**config.mk**
```make
export PLATFORM = ihp-sg13g2
export DESIGN_NAME = boron_block_loader
export DESIGN_NICKNAME = d
export VERILOG_FILES = /design/src/rtl/boron_pkg.sv /design/src/rtl/boron_word_packer.sv /design/src/rtl/boron_block_loader.sv
export SDC_FILE = /design/constraint.sdc
export NUM_CORES = 1
export LEC_CHECK = 0
export ABC_AREA = 1
export BUFFER_PORTS_ARGS = -buffer_cell sg13g2_buf_2
export CAP_MARGIN = 25
export CORE_AREA = 20 20 224 227
export DETAILED_ROUTE_END_ITERATION = 8
export DIE_AREA = 0 0 244 247
export PLACE_DENSITY = 0.75
export SLEW_MARGIN = 15
export SYNTH_ARGS = -nofsm -noshare
export SYNTH_HDL_FRONTEND = slang
export SYNTH_HIERARCHICAL = 1
export SYNTH_SLANG_ARGS = --single-unit
```
**constraint.sdc**
```tcl
create_clock -name clk -period 1.5 [get_ports clk]
set_input_delay 0.3 -clock clk [delete_from_list [all_inputs] [get_ports clk]]
set_output_delay 0.3 -clock clk [all_outputs]
set_load 0.05 [all_outputs]
```
**src/rtl/boron_pkg.sv**
```systemverilog
// Shared constants, state encoding and helpers for the Boron block loader.
// Imported by boron_word_packer and boron_block_loader.
package boron_pkg;

    localparam int BLOCK_W     = 64;
    localparam int KEY_W       = 80;
    localparam int WORD_W      = 16;
    localparam int KEY_WORDS   = 5;
    localparam int PT_WORDS    = 4;
    localparam int FRAME_W     = KEY_W + BLOCK_W;
    localparam int FRAME_WORDS = KEY_WORDS + PT_WORDS;

    localparam logic [3:0] LAST_IDX     = 4'(FRAME_WORDS - 1);
    localparam logic [3:0] FIRST_PT_IDX = 4'(KEY_WORDS);

    typedef enum logic [2:0] {
        ST_IDLE  = 3'd0,
        ST_LOAD  = 3'd1,
        ST_START = 3'd2,
        ST_WAIT  = 3'd3,
        ST_OUT   = 3'd4
    } state_t;

    function automatic logic is_last(input logic [3:0] idx);
        return idx == LAST_IDX;
    endfunction

endpackage

```
**src/rtl/boron_word_packer.sv**
```systemverilog
// Shift-in packer: 16-bit words enter at the bottom of a 144-bit register,
// so after 9 loads word 0 sits in key[79:64] and word 8 in plain[15:0].
// Ports: clk, rst (sync, active-high), load (shift enable), pt_only
// (shift only the 64-bit plaintext half, key half untouched), word (16),
// key (80), plain (64).
module boron_word_packer
    import boron_pkg::*;
(
    input  logic               clk,
    input  logic               rst,
    input  logic               load,
    input  logic               pt_only,
    input  logic [WORD_W-1:0]  word,
    output logic [KEY_W-1:0]   key,
    output logic [BLOCK_W-1:0] plain
);

    logic [FRAME_W-1:0] sr;

    always_ff @(posedge clk) begin
        if (rst) begin
            sr <= '0;
        end else if (load) begin
            if (pt_only) begin
                sr[BLOCK_W-1:0] <= {sr[BLOCK_W-WORD_W-1:0], word};
            end else begin
                sr <= {sr[FRAME_W-WORD_W-1:0], word};
            end
        end
    end

    assign key   = sr[FRAME_W-1:BLOCK_W];
    assign plain = sr[BLOCK_W-1:0];

endmodule

```
**src/rtl/boron_block_loader.sv**
```systemverilog
// Boron block loader: collects a key+plaintext frame of 16-bit words,
// starts the encryption core, waits (with timeout) and hands out the result.
// Ports: clk, rst (sync, active-high); in_valid/in_ready/in_data/in_new_key
// input stream; core_start/core_plain/core_key/core_done/core_cipher core
// side; out_valid/out_ready/out_data result; busy, err (sticky timeout).
// Parameter TIMEOUT_CYC: WAIT cycles allowed before err.
// Macro BORON_KEY_REUSE_EN: in_new_key=0 on the first word selects a
// 4-word plaintext-only frame that keeps the previous key.
module boron_block_loader
    import boron_pkg::*;
#(
    parameter int TIMEOUT_CYC = 32
) (
    input  logic               clk,
    input  logic               rst,
    input  logic               in_valid,
    output logic               in_ready,
    input  logic [WORD_W-1:0]  in_data,
    input  logic               in_new_key,
    output logic               core_start,
    output logic [BLOCK_W-1:0] core_plain,
    output logic [KEY_W-1:0]   core_key,
    input  logic               core_done,
    input  logic [BLOCK_W-1:0] core_cipher,
    output logic               out_valid,
    input  logic               out_ready,
    output logic [BLOCK_W-1:0] out_data,
    output logic               busy,
    output logic               err
);

    localparam int CW = $clog2(TIMEOUT_CYC + 1);
    localparam logic [CW-1:0] WAIT_LAST = CW'(TIMEOUT_CYC - 1);

    state_t             state;
    state_t             state_nx;
    logic [3:0]         idx;
    logic [3:0]         idx_base;
    logic [CW-1:0]      wait_cnt;
    logic [BLOCK_W-1:0] out_q;
    logic               err_q;
    logic               accept;
    logic               pt_only;
    logic               in_wait;
    logic               timeout;

    // in_ready is forced low while rst is asserted, not only after it.
    assign in_ready = !rst && (state == ST_IDLE || state == ST_LOAD);
    assign accept   = in_valid && in_ready;
    assign in_wait  = (state == ST_WAIT);
    assign timeout  = in_wait && !core_done && (wait_cnt == WAIT_LAST);

`ifdef BORON_KEY_REUSE_EN
    logic short_q;

    always_ff @(posedge clk) begin
        if (rst) begin
            short_q <= 1'b0;
        end else if (accept && state == ST_IDLE) begin
            short_q <= !in_new_key;
        end
    end

    // The first word decides the frame type before short_q is loaded.
    assign pt_only = (state == ST_IDLE) ? !in_new_key : short_q;
`else
    logic unused_new_key;

    assign unused_new_key = in_new_key;
    assign pt_only        = 1'b0;
`endif

    // A short frame starts at the first plaintext index so both frame
    // types end on the same last index.
    assign idx_base = (state == ST_IDLE && pt_only) ? FIRST_PT_IDX : idx;

    always_comb begin
        state_nx   = state;
        core_start = 1'b0;
        out_valid  = 1'b0;
        unique case (state)
            ST_IDLE: begin
                if (accept) begin
                    state_nx = ST_LOAD;
                end
            end
            ST_LOAD: begin
                if (accept && is_last(idx)) begin
                    state_nx = ST_START;
                end
            end
            ST_START: begin
                core_start = 1'b1;
                state_nx   = ST_WAIT;
            end
            ST_WAIT: begin
                if (core_done) begin
                    state_nx = ST_OUT;
                end else if (timeout) begin
                    state_nx = ST_IDLE;
                end
            end
            ST_OUT: begin
                out_valid = 1'b1;
                if (out_ready) begin
                    state_nx = ST_IDLE;
                end
            end
            default: begin
                state_nx = ST_IDLE;
            end
        endcase
    end

    always_ff @(posedge clk) begin
        if (rst) begin
            state    <= ST_IDLE;
            idx      <= '0;
            wait_cnt <= '0;
            out_q    <= '0;
            err_q    <= 1'b0;
        end else begin
            state <= state_nx;
            if (accept) begin
                idx <= is_last(idx_base) ? 4'd0 : idx_base + 4'd1;
            end
            wait_cnt <= in_wait ? wait_cnt + 1'b1 : '0;
            if (in_wait && core_done) begin
                out_q <= core_cipher;
            end
            if (timeout) begin
                err_q <= 1'b1;
            end
        end
    end

    boron_word_packer u_packer (
        .clk     (clk),
        .rst     (rst),
        .load    (accept),
        .pt_only (pt_only),
        .word    (in_data),
        .key     (core_key),
        .plain   (core_plain)
    );

    assign out_data = out_q;
    assign busy     = (state != ST_IDLE);
    assign err      = err_q;

endmodule

```
==> flow_summary_export.csv, run 1 <==
group,metric,value,unit
outcome,status,"completed",
global_routing,grt_pass1_wl,59300,um
yosys,syn_inst,1160,
global_routing,grt_util_metal2,20.9,%
finish,final_area,0.0257,mm2
clocking,root_buffer,"buf_8",
sta,finalCriticalPeriod,1.36,ns
yosys,seq_area_frac_synth,53.2,%
placed_design,dpl_worst_slack,0.00211,ns
clocking,h-tree-depth,2,
job,maxCapViolations,0,
sta,worst_pin_slew,0.257,ns
global_routing,overflow,0,
global_routing,antenna_found_initial,0,
global_routing,grt_use_total,8.43,%
detailed_routing,wl_per_cell,22.2,um
yosys,ys_types,26,
power_and_ir_drop,powerDensity,575,mW/mm2
placed_design,postPlaceCellArea,0.0243,mm2
yosys,avgSynthCellArea,17.6,um2
critical_path,crit_path_end_kind,"flip-flop",
sta,setup_viol,0,
clocking,clock-sinks,222,
floorplanning,dieArea,0.0603,mm2
sta,finalClockSkew,0.00931,ns
floorplanning,rows,54,
finish,n_antenna_cell,0,
floorplanning,core,0.0415,mm2
critical_path,critPathTopFamily,"buffers and inverters",
placed_design,io_buffer_count,297,
critical_path,critical-path-slowest-cell,"dfrbpq_1",
placed_design,gp_congestion,0.591,
clocking,clock_path_buffers,3,
global_routing,top_usage_layer,"Metal2",
critical_path,crit_fanout,8,
critical_path,cp_num_buf_inv,5,
detailed_routing,drt_wl_total,39300,um
floorplanning,n_tap_cell,0,
yosys,syn_area,0.0204,mm2
sta,post-route-period-util,90.6,%
finish,finalNetCount,1853,
critical_path,critical_path.max_stage_delay,0.23,ns
sta,rsz0062_at_grt,"false",
power_and_ir_drop,vdd_drop_max,12400,uV
critical_path,worstPathRequired,1.67,ns
floorplanning,ios,299,
yosys,ys_warn_count,4,
detailed_routing,drt_pass1_iterations,4,
detailed_routing,dr.first_iter.drc_count,347,
global_routing,metal3_usage,13.3,%
finish,syn_to_final_growth,25.6,%
global_routing,grt_max_degree,9,
finish,drive_above_1_share,40.7,%
detailed_routing,drtAntennaViolNets,0,
critical_path,startpoint_type,"flip-flop",
clocking,hold_buffers,0,
floorplanning,die_height,247,um
floorplanning,initial_utilization,49.2,%
finish,fin_util,61.8,%
global_routing,grt_pass1_vias,8854,
clocking,clk_latency,0.30,ns
clocking,cts_resized,0,
detailed_routing,num_vias,8435,
critical_path,crit_type,"reg -> reg",
sta,setup_tns,0,ns
power_and_ir_drop,leakage,1170,nW
clocking,clk_pin_slew_worst_paths,0.03,ns
placed_design,hpwl,32400,um
sta,slew_viol_final,0,
sta,hold_viol,0,
detailed_routing,vias_per_cell,4.78,
sta,drv_fanout,0,
sta,fin_ws,0.141,ns
critical_path,crit_chain,"nor3_2, nand2_2, inv_2, buf_2, buf_1, buf_2, buf_1, o21ai_1, a21oi_1",
critical_path,cp.arrival,1.53,ns
clocking,cts_buffers,33,
sta,slew_headroom,89.8,%
sta,fmax,736,MHz
clocking,postCtsSetupRepairBufs,0,
sta,holdWs,0.174,ns
clocking,tritoncts,"done",
detailed_routing,drc_errors,0,
floorplanning,dieWidth,244,um
yosys,synth-seq-cells,222,
global_routing,metal4_usage,0.251,%
hold_path,hp-class,"in -> reg",
path summary, 6_finish.rpt:
kind                                                      to                   start  cells after the start  slack [ns]
worst max-delay path            u_packer/sr[20]$_SDFFE_PP0P_   state[2]$_SDFFE_PP0P_                      9        0.14
worst max register to register  u_packer/sr[20]$_SDFFE_PP0P_   state[2]$_SDFFE_PP0P_                      9        0.14
worst min-delay path             u_packer/sr[2]$_SDFFE_PP0P_              in_data[2]                      3        0.17
worst min register to register        wait_cnt[0]$_SDFF_PP0_  wait_cnt[0]$_SDFF_PP0_                      1        0.28
cell usage in the layout, fill, tap and decap left out:
| master | instances |
|---|---|
| nor4_1 | 1 |
| inv_2 | 5 |
| nor2_2 | 3 |
| nand2_1 | 11 |
| a21oi_1 | 136 |
| dfrbpq_1 | 222 |
| tielo | 2 |
| nand2_2 | 228 |
| and3_1 | 1 |
| tiehi | 222 |
| buf_4 | 9 |
| buf_8 | 18 |
| o21ai_1 | 131 |
| buf_1 | 74 |
| nand2b_2 | 16 |
| nor3_2 | 3 |
| nor2b_2 | 81 |
| nor2b_1 | 4 |
| nand2b_1 | 1 |
| inv_4 | 1 |
| nand3_1 | 5 |
| nor3_1 | 8 |
| nor2_1 | 10 |
| inv_1 | 219 |
| buf_16 | 28 |
| buf_2 | 327 |
cell type report:
class,count,area [um2]
clock inverters,1,7.26
repair buffers,423,3940
inverters,224,1230
tie cells,224,1630
fillers,2145,15900
flip-flops and latches,222,10900
multi-input cells,639,6590
clock buffers,33,1390
worst reg2reg max path, stage delays in order (launching register included):
cell	delay, ns
dfrbpq_1	0.23
nor3_2	0.14
nand2_2	0.11
inv_2	0.08
buf_2	0.15
buf_1	0.12
buf_2	0.09
buf_1	0.15
o21ai_1	0.11
a21oi_1	0.07
per-stage QoR:
stage,cells,total power [mW]
after detailed placement,1732,10.2
final,1766,14.8
after floorplan,1381,9.82
after global placement,1731,10.2
after global routing,1766,15.2
after CTS,1766,14.8
registers in the layout, indices dropped and copies added (netlist names):
signal,cells
u_packer/sr,144
state,3
err,1
idx,4
out_data,64
wait_cnt,6
where the power goes:
| group | switching (mW) | internal [mW] |
|---|---|---|
| Sequential | 0.129 | 8.38 |
| Clock | 1.65 | 2.94 |
| Combinational | 1.08 | 0.571 |
layer usage:
metal   routed length, um  part of all wire [%]
Metal4                638                   1.6
Metal3              16700                    43
Metal5                  0                     0
Metal2              21900                    56
synthesized netlist by cell type, drive strengths merged:
cell / count / share of area [%]
tielo: 1 / 0.036
nor4: 1 / 0.053
buf: 72 / 8.4
tiehi: 2 / 0.071
inv: 224 / 6.0
nor3: 11 / 0.60
nor2b: 85 / 5.2
dfrbpq: 222 / 53
nor2: 13 / 0.52
nand3: 5 / 0.22
nand2: 239 / 13
nand2b: 17 / 1.2
a21oi: 136 / 6.0
and3: 1 / 0.062
o21ai: 131 / 5.8
kinds of logic after synthesis:
logic type / Yosys count / synth area share [%]
other: 3 / 0.107
flip-flops: 222 / 53.2
buffers and inverters: 296 / 14.4
AO/OA/AOI/OAI: 267 / 11.9
AND/OR/NAND/NOR: 372 / 20.4
Note: power is estimated with default switching activity, not from simulation.
==> inputs of run 2 (changes only) <==
--- a/config.mk
+++ b/config.mk
@@ -9,6 +9,7 @@
 export BUFFER_PORTS_ARGS = -buffer_cell sg13g2_buf_2
 export CAP_MARGIN = 25
 export CORE_AREA = 20 20 224 227
+export CTS_BUF_LIST = sg13g2_buf_8
 export DETAILED_ROUTE_END_ITERATION = 8
 export DIE_AREA = 0 0 244 247
 export PLACE_DENSITY = 0.75
==> flow_summary_export.csv, run 2 (synthesis results as in run 1) <==
group,metric,value,unit
outcome,status,"completed",
finish,syn_to_final_growth,22.6,%
sta,hold_viol,0,
sta,finalClockSkew,0.00813,ns
finish,finalNetCount,1853,
detailed_routing,vias_per_cell,4.76,
power_and_ir_drop,swShare,19.9,%
hold_path,min_to,"u_packer/sr[5]$_SDFFE_PP0P_",
floorplanning,rows,54,
sta,setup_tns,0,ns
floorplanning,die_height,247,um
detailed_routing,route.metal3.wl,16800,um
sta,slew_viol_final,0,
critical_path,rrSetupSlack,0.13,ns
global_routing,antenna_found_initial,0,
clocking,tritoncts,"done",
detailed_routing,dr.first_iter.drc_count,358,
clocking,clk_pin_slew_worst_paths,0.03,ns
finish,final_cell_mix,"buf_2 (327), nand2_2 (228), dfrbpq_1 (222), tiehi (222), inv_1 (219)",
placed_design,postPlaceCellArea,0.0243,mm2
finish,largest_reg_flops,144,
detailed_routing,wl_per_cell,22.2,um
clocking,cts_resized,0,
global_routing,grt_use_total,8.43,%
critical_path,crit_fanout,8,
floorplanning,initial_utilization,49.2,%
critical_path,crit_path_end_kind,"flip-flop",
floorplanning,dieWidth,244,um
power_and_ir_drop,p_int,10.6,mW
finish,final_area,0.0250,mm2
detailed_routing,wl_metal4,1110,um
finish,largest_register,"u_packer/sr",
hold_path,hp-class,"in -> reg",
critical_path,cp.arrival,1.51,ns
power_and_ir_drop,seqPwrFrac,64.4,%
detailed_routing,drt_wl_total,39200,um
floorplanning,ios,299,
sta,setup_viol,0,
sta,post-route-period-util,91.5,%
global_routing,grt_pass1_vias,8861,
sta,fmax,729,MHz
critical_path,critical-path-slowest-cell,"dfrbpq_1",
finish,final_common_cell,"buf_2",
clocking,clock_path_buffers,3,
clocking,h-tree-depth,2,
detailed_routing,drc_errors,0,
power_and_ir_drop,leakage,1190,nW
floorplanning,core,0.0415,mm2
sta,drv_fanout,0,
power_and_ir_drop,p_sw,2.62,mW
critical_path,crit_type,"reg -> reg",
floorplanning,dieArea,0.0603,mm2
placed_design,io_buffer_count,297,
clocking,postCtsSetupRepairBufs,0,
finish,n_antenna_cell,0,
critical_path,worstPathRequired,1.64,ns
global_routing,grt_max_degree,9,
clocking,clk_latency,0.27,ns
hold_path,worstHoldStart,"in_data[5]",
sta,finalCriticalPeriod,1.37,ns
power_and_ir_drop,vdd_drop_max,8770,uV
critical_path,r2r-start,"state[2]$_SDFFE_PP0P_",
placed_design,hpwl,32400,um
power_and_ir_drop,combPwrFrac,12.5,%
sta,rsz0062_at_grt,"false",
clocking,hold_buffers,0,
detailed_routing,wl_metal2,21300,um
floorplanning,n_tap_cell,0,
critical_path,startpoint_type,"flip-flop",
sta,slew_headroom,89.8,%
critical_path,critical_path.max_stage_delay,0.23,ns
job,maxCapViolations,0,
global_routing,overflow,0,
power_and_ir_drop,powerDensity,526,mW/mm2
detailed_routing,drt_pass1_iterations,4,
finish,drive_above_1_share,40.7,%
clocking,cts_buffers,33,
detailed_routing,num_vias,8399,
detailed_routing,drtAntennaViolNets,0,
hold_path,min_path_cells,3,
power_and_ir_drop,clock_power_share,23.0,%
placed_design,gp_congestion,0.591,
critical_path,r2r_end,"u_packer/sr[20]$_SDFFE_PP0P_",
critical_path,reg2reg_depth,9,
critical_path,crit_chain,"nor3_2, nand2_2, inv_2, buf_2, buf_1, buf_2, buf_1, o21ai_1, a21oi_1",
clocking,clock-sinks,222,
sta,worst_pin_slew,0.257,ns
clocking,root_buffer,"buf_8",
global_routing,grt_pass1_wl,59200,um
## run 2: cell types whose count changed in the layout (fill, tap and decap cells not counted)
cell	before	now
buf_16	28	0
buf_8	18	46
## run 2: power by group through the flow
| stage | Combinational (mW) | Sequential, mW | Clock (mW) |
|---|---|---|---|
| 4_1_cts | 1.66 | 8.50 | 3.11 |
| 5_1_grt | 1.78 | 8.51 | 3.32 |
| 3_5_place_dp | 1.65 | 8.58 | 0 |
| 6_report | 1.65 | 8.49 | 3.04 |
| 3_3_place_gp | 1.63 | 8.57 | 0 |
| 2_1_floorplan | 0.839 | 8.98 | 0 |
## run 2: worst max-delay path by stage
stage | start | to | cells after the start
after floorplan | rst | u_packer/sr[64]$_SDFFE_PP0P_ | 11
after global placement | rst | u_packer/sr[51]$_SDFFE_PP0P_ | 9
after detailed placement | rst | u_packer/sr[20]$_SDFFE_PP0P_ | 10
after CTS | state[2]$_SDFFE_PP0P_ | u_packer/sr[20]$_SDFFE_PP0P_ | 9
after global routing | state[2]$_SDFFE_PP0P_ | u_packer/sr[20]$_SDFFE_PP0P_ | 9
final | state[2]$_SDFFE_PP0P_ | u_packer/sr[20]$_SDFFE_PP0P_ | 9
## run 2: area by class of cell
class | instances | area, um2
Inverter | 224 | 1230
Clock buffer | 33 | 778
Clock inverter | 1 | 7.26
Sequential cell | 222 | 10900
Multi-Input combinational cell | 639 | 6590
Tie cell | 224 | 1630
Timing Repair Buffer | 423 | 3940
Fill cell | 2204 | 16500
## run 2: critical path: cells and delay by family, from the launching register on
kind	cells	cell delay, ns
buf+inv	5	0.60
simple gates	2	0.25
flops	1	0.23
compound gates	2	0.18
## run 2: per-layer routing
layer	GRT usage, %	part of all wire (%)
Metal5	0	0
Metal4	0.315	2.8
Metal2	20.8	54
Metal3	13.3	43
## run 2: through the flow
| step | total power, mW | util, % | hold slack [ns] | setup WS [ns] | cells |
|---|---|---|---|---|---|
| 2_1_floorplan | 9.82 | - | 0.258 | 0.00331 | 1381 |
| 3_3_place_gp | 10.2 | 58.4 | 0.271 | 0.0891 | 1731 |
| 3_5_place_dp | 10.2 | 58.4 | 0.274 | 0.00211 | 1732 |
| 4_1_cts | 13.3 | 60.3 | 0.171 | 0.125 | 1766 |
| 5_1_grt | 13.6 | 60.3 | 0.169 | 0.0334 | 1766 |
| 6_report | 13.2 | 60.3 | 0.201 | 0.128 | 1766 |
==> inputs of run 3 (changes only) <==
--- a/config.mk
+++ b/config.mk
@@ -8,11 +8,11 @@
 export ABC_AREA = 1
 export BUFFER_PORTS_ARGS = -buffer_cell sg13g2_buf_2
 export CAP_MARGIN = 25
-export CORE_AREA = 20 20 224 227
+export CORE_AREA = 20 20 235 238
 export CTS_BUF_LIST = sg13g2_buf_8
 export DETAILED_ROUTE_END_ITERATION = 8
-export DIE_AREA = 0 0 244 247
-export PLACE_DENSITY = 0.75
+export DIE_AREA = 0 0 255 258
+export PLACE_DENSITY = 0.69
 export SLEW_MARGIN = 15
 export SYNTH_ARGS = -nofsm -noshare
 export SYNTH_HDL_FRONTEND = slang
==> flow_summary_export.csv, run 3 (synthesis results as in run 1) <==
group,metric,value,unit
global_routing,top_usage_layer,"Metal2",
global_routing,overflow,0,
global_routing,metal4_usage,0,%
placed_design,postPlaceCellArea,0.0242,mm2
global_routing,metal3_usage,12.6,%
global_routing,grt_use_total,7.69,%
sta,fmax,721,MHz
critical_path,reg2reg_depth,10,
global_routing,antenna_found_initial,0,
detailed_routing,vias_per_cell,4.73,
hold_path,min_to,"u_packer/sr[11]$_SDFFE_PP0P_",
finish,final_common_cell,"buf_2",
sta,rsz0062_at_grt,"false",
critical_path,crit_fanout,8,
sta,setup_viol,0,
sta,finalCriticalPeriod,1.39,ns
hold_path,hp-class,"in -> reg",
global_routing,grt_pass1_vias,8861,
finish,final_area,0.0250,mm2
global_routing,grt_pass1_wl,59400,um
placed_design,hpwl,32600,um
clocking,tritoncts,"done",
sta,worst_pin_slew,0.246,ns
sta,hold_viol,0,
power_and_ir_drop,powerDensity,527,mW/mm2
floorplanning,initial_utilization,45.0,%
critical_path,crit_type,"reg -> reg",
finish,final_cell_mix,"buf_2 (316), nand2_2 (228), dfrbpq_1 (222), tiehi (222), inv_1 (219)",
clocking,clk_pin_slew_worst_paths,0.03,ns
sta,post-route-period-util,92.4,%
finish,n_antenna_cell,0,
critical_path,cp.arrival,1.54,ns
floorplanning,die_height,258,um
finish,largest_register,"u_packer/sr",
placed_design,gp_congestion,0.591,
hold_path,worstHoldStart,"in_data[11]",
critical_path,r2r_end,"u_packer/sr[143]$_SDFFE_PP0P_",
finish,syn_to_final_growth,22.2,%
critical_path,rrSetupSlack,0.11,ns
clocking,hold_buffers,0,
clocking,root_buffer,"buf_8",
detailed_routing,dr.first_iter.drc_count,239,
detailed_routing,drt_pass1_iterations,4,
clocking,cts_buffers,33,
sta,finalClockSkew,0.0116,ns
clocking,cts_resized,0,
finish,largest_reg_flops,144,
placed_design,io_buffer_count,297,
sta,slew_viol_final,0,
finish,drive_above_1_share,39.6,%
clocking,postCtsSetupRepairBufs,0,
finish,finalNetCount,1858,
critical_path,crit_path_end_kind,"flip-flop",
detailed_routing,drtAntennaViolNets,0,
hold_path,min_path_cells,3,
global_routing,grt_max_degree,9,
sta,drv_fanout,0,
detailed_routing,num_vias,8381,
clocking,clk_latency,0.27,ns
outcome,status,"completed",
job,maxCapViolations,0,
power_and_ir_drop,leakage,1420,nW
critical_path,r2r-start,"state[2]$_SDFFE_PP0P_",
floorplanning,core,0.0454,mm2
critical_path,worstPathRequired,1.66,ns
detailed_routing,wl_per_cell,22.2,um
power_and_ir_drop,vdd_drop_max,10100,uV
finish,finalNonFillerCells,1771,
placed_design,dp_cells,1737,
clocking,clock_path_buffers,3,
floorplanning,dieArea,0.0658,mm2
detailed_routing,drt_wl_total,39200,um
floorplanning,ios,299,
clocking,h-tree-depth,2,
floorplanning,rows,56,
global_routing,grt_util_metal2,18.9,%
floorplanning,dieWidth,255,um
detailed_routing,drc_errors,0,
critical_path,startpoint_type,"flip-flop",
clocking,clock-sinks,222,
sta,slew_headroom,90.2,%
floorplanning,n_tap_cell,0,
## run 3: worst max path at each step
stage	from	endpoint	slack, ns
finish	state[2]$_SDFFE_PP0P_	u_packer/sr[143]$_SDFFE_PP0P_	0.11
global route	state[2]$_SDFFE_PP0P_	u_packer/sr[143]$_SDFFE_PP0P_	0.001
CTS	state[2]$_SDFFE_PP0P_	u_packer/sr[133]$_SDFFE_PP0P_	0.09
detailed placement	rst	u_packer/sr[143]$_SDFFE_PP0P_	-0.03
global placement	rst	u_packer/sr[54]$_SDFFE_PP0P_	0.05
floorplan	rst	u_packer/sr[64]$_SDFFE_PP0P_	0.003
## run 3: final cells by class
| type | count | area, um2 |
|---|---|---|
| Timing Repair Buffer | 428 | 3850 |
| Tie cell | 224 | 1630 |
| Fill cell | 2598 | 20500 |
| Multi-Input combinational cell | 639 | 6590 |
| Sequential cell | 222 | 10900 |
| Inverter | 224 | 1230 |
| Clock inverter | 1 | 7.26 |
| Clock buffer | 33 | 778 |
## run 3: critical path, stage by stage (launching register included)
cell	delay, ns
dfrbpq_1	0.23
nor3_2	0.14
nand2_2	0.10
inv_2	0.13
inv_4	0.04
nor2_2	0.07
buf_8	0.10
buf_2	0.07
buf_1	0.22
nand2_2	0.08
nor2b_2	0.09
## run 3: stage by stage
stage	setup WS, ns	hold slack, ns	utilization, %	TNS [ns]	power, mW
3_5_place_dp	-0.0336	0.273	53.2	-0.217	10.2
4_1_cts	0.0877	0.176	54.9	0	13.3
5_1_grt	0.00133	0.170	54.9	0	13.6
6_report	0.113	0.205	54.9	0	13.2
2_1_floorplan	0.00331	0.258	-	0	9.82
3_3_place_gp	0.0534	0.270	53.2	0	10.2
## run 3: power breakdown
part | switching, mW | internal [mW] | total [mW]
Sequential | 0.123 | 8.37 | 8.49
Combinational | 1.08 | 0.556 | 1.64
Clock | 1.41 | 1.63 | 3.03
Total | 2.61 | 10.5 | 13.2
## run 3: layer usage
layer	wire, um	up-vias	part of all wire [%]
Metal5	0	-	0
Metal4	416	0	1.1
Metal1	-	4722	-
Metal2	21500	3592	55
Metal3	17300	67	44
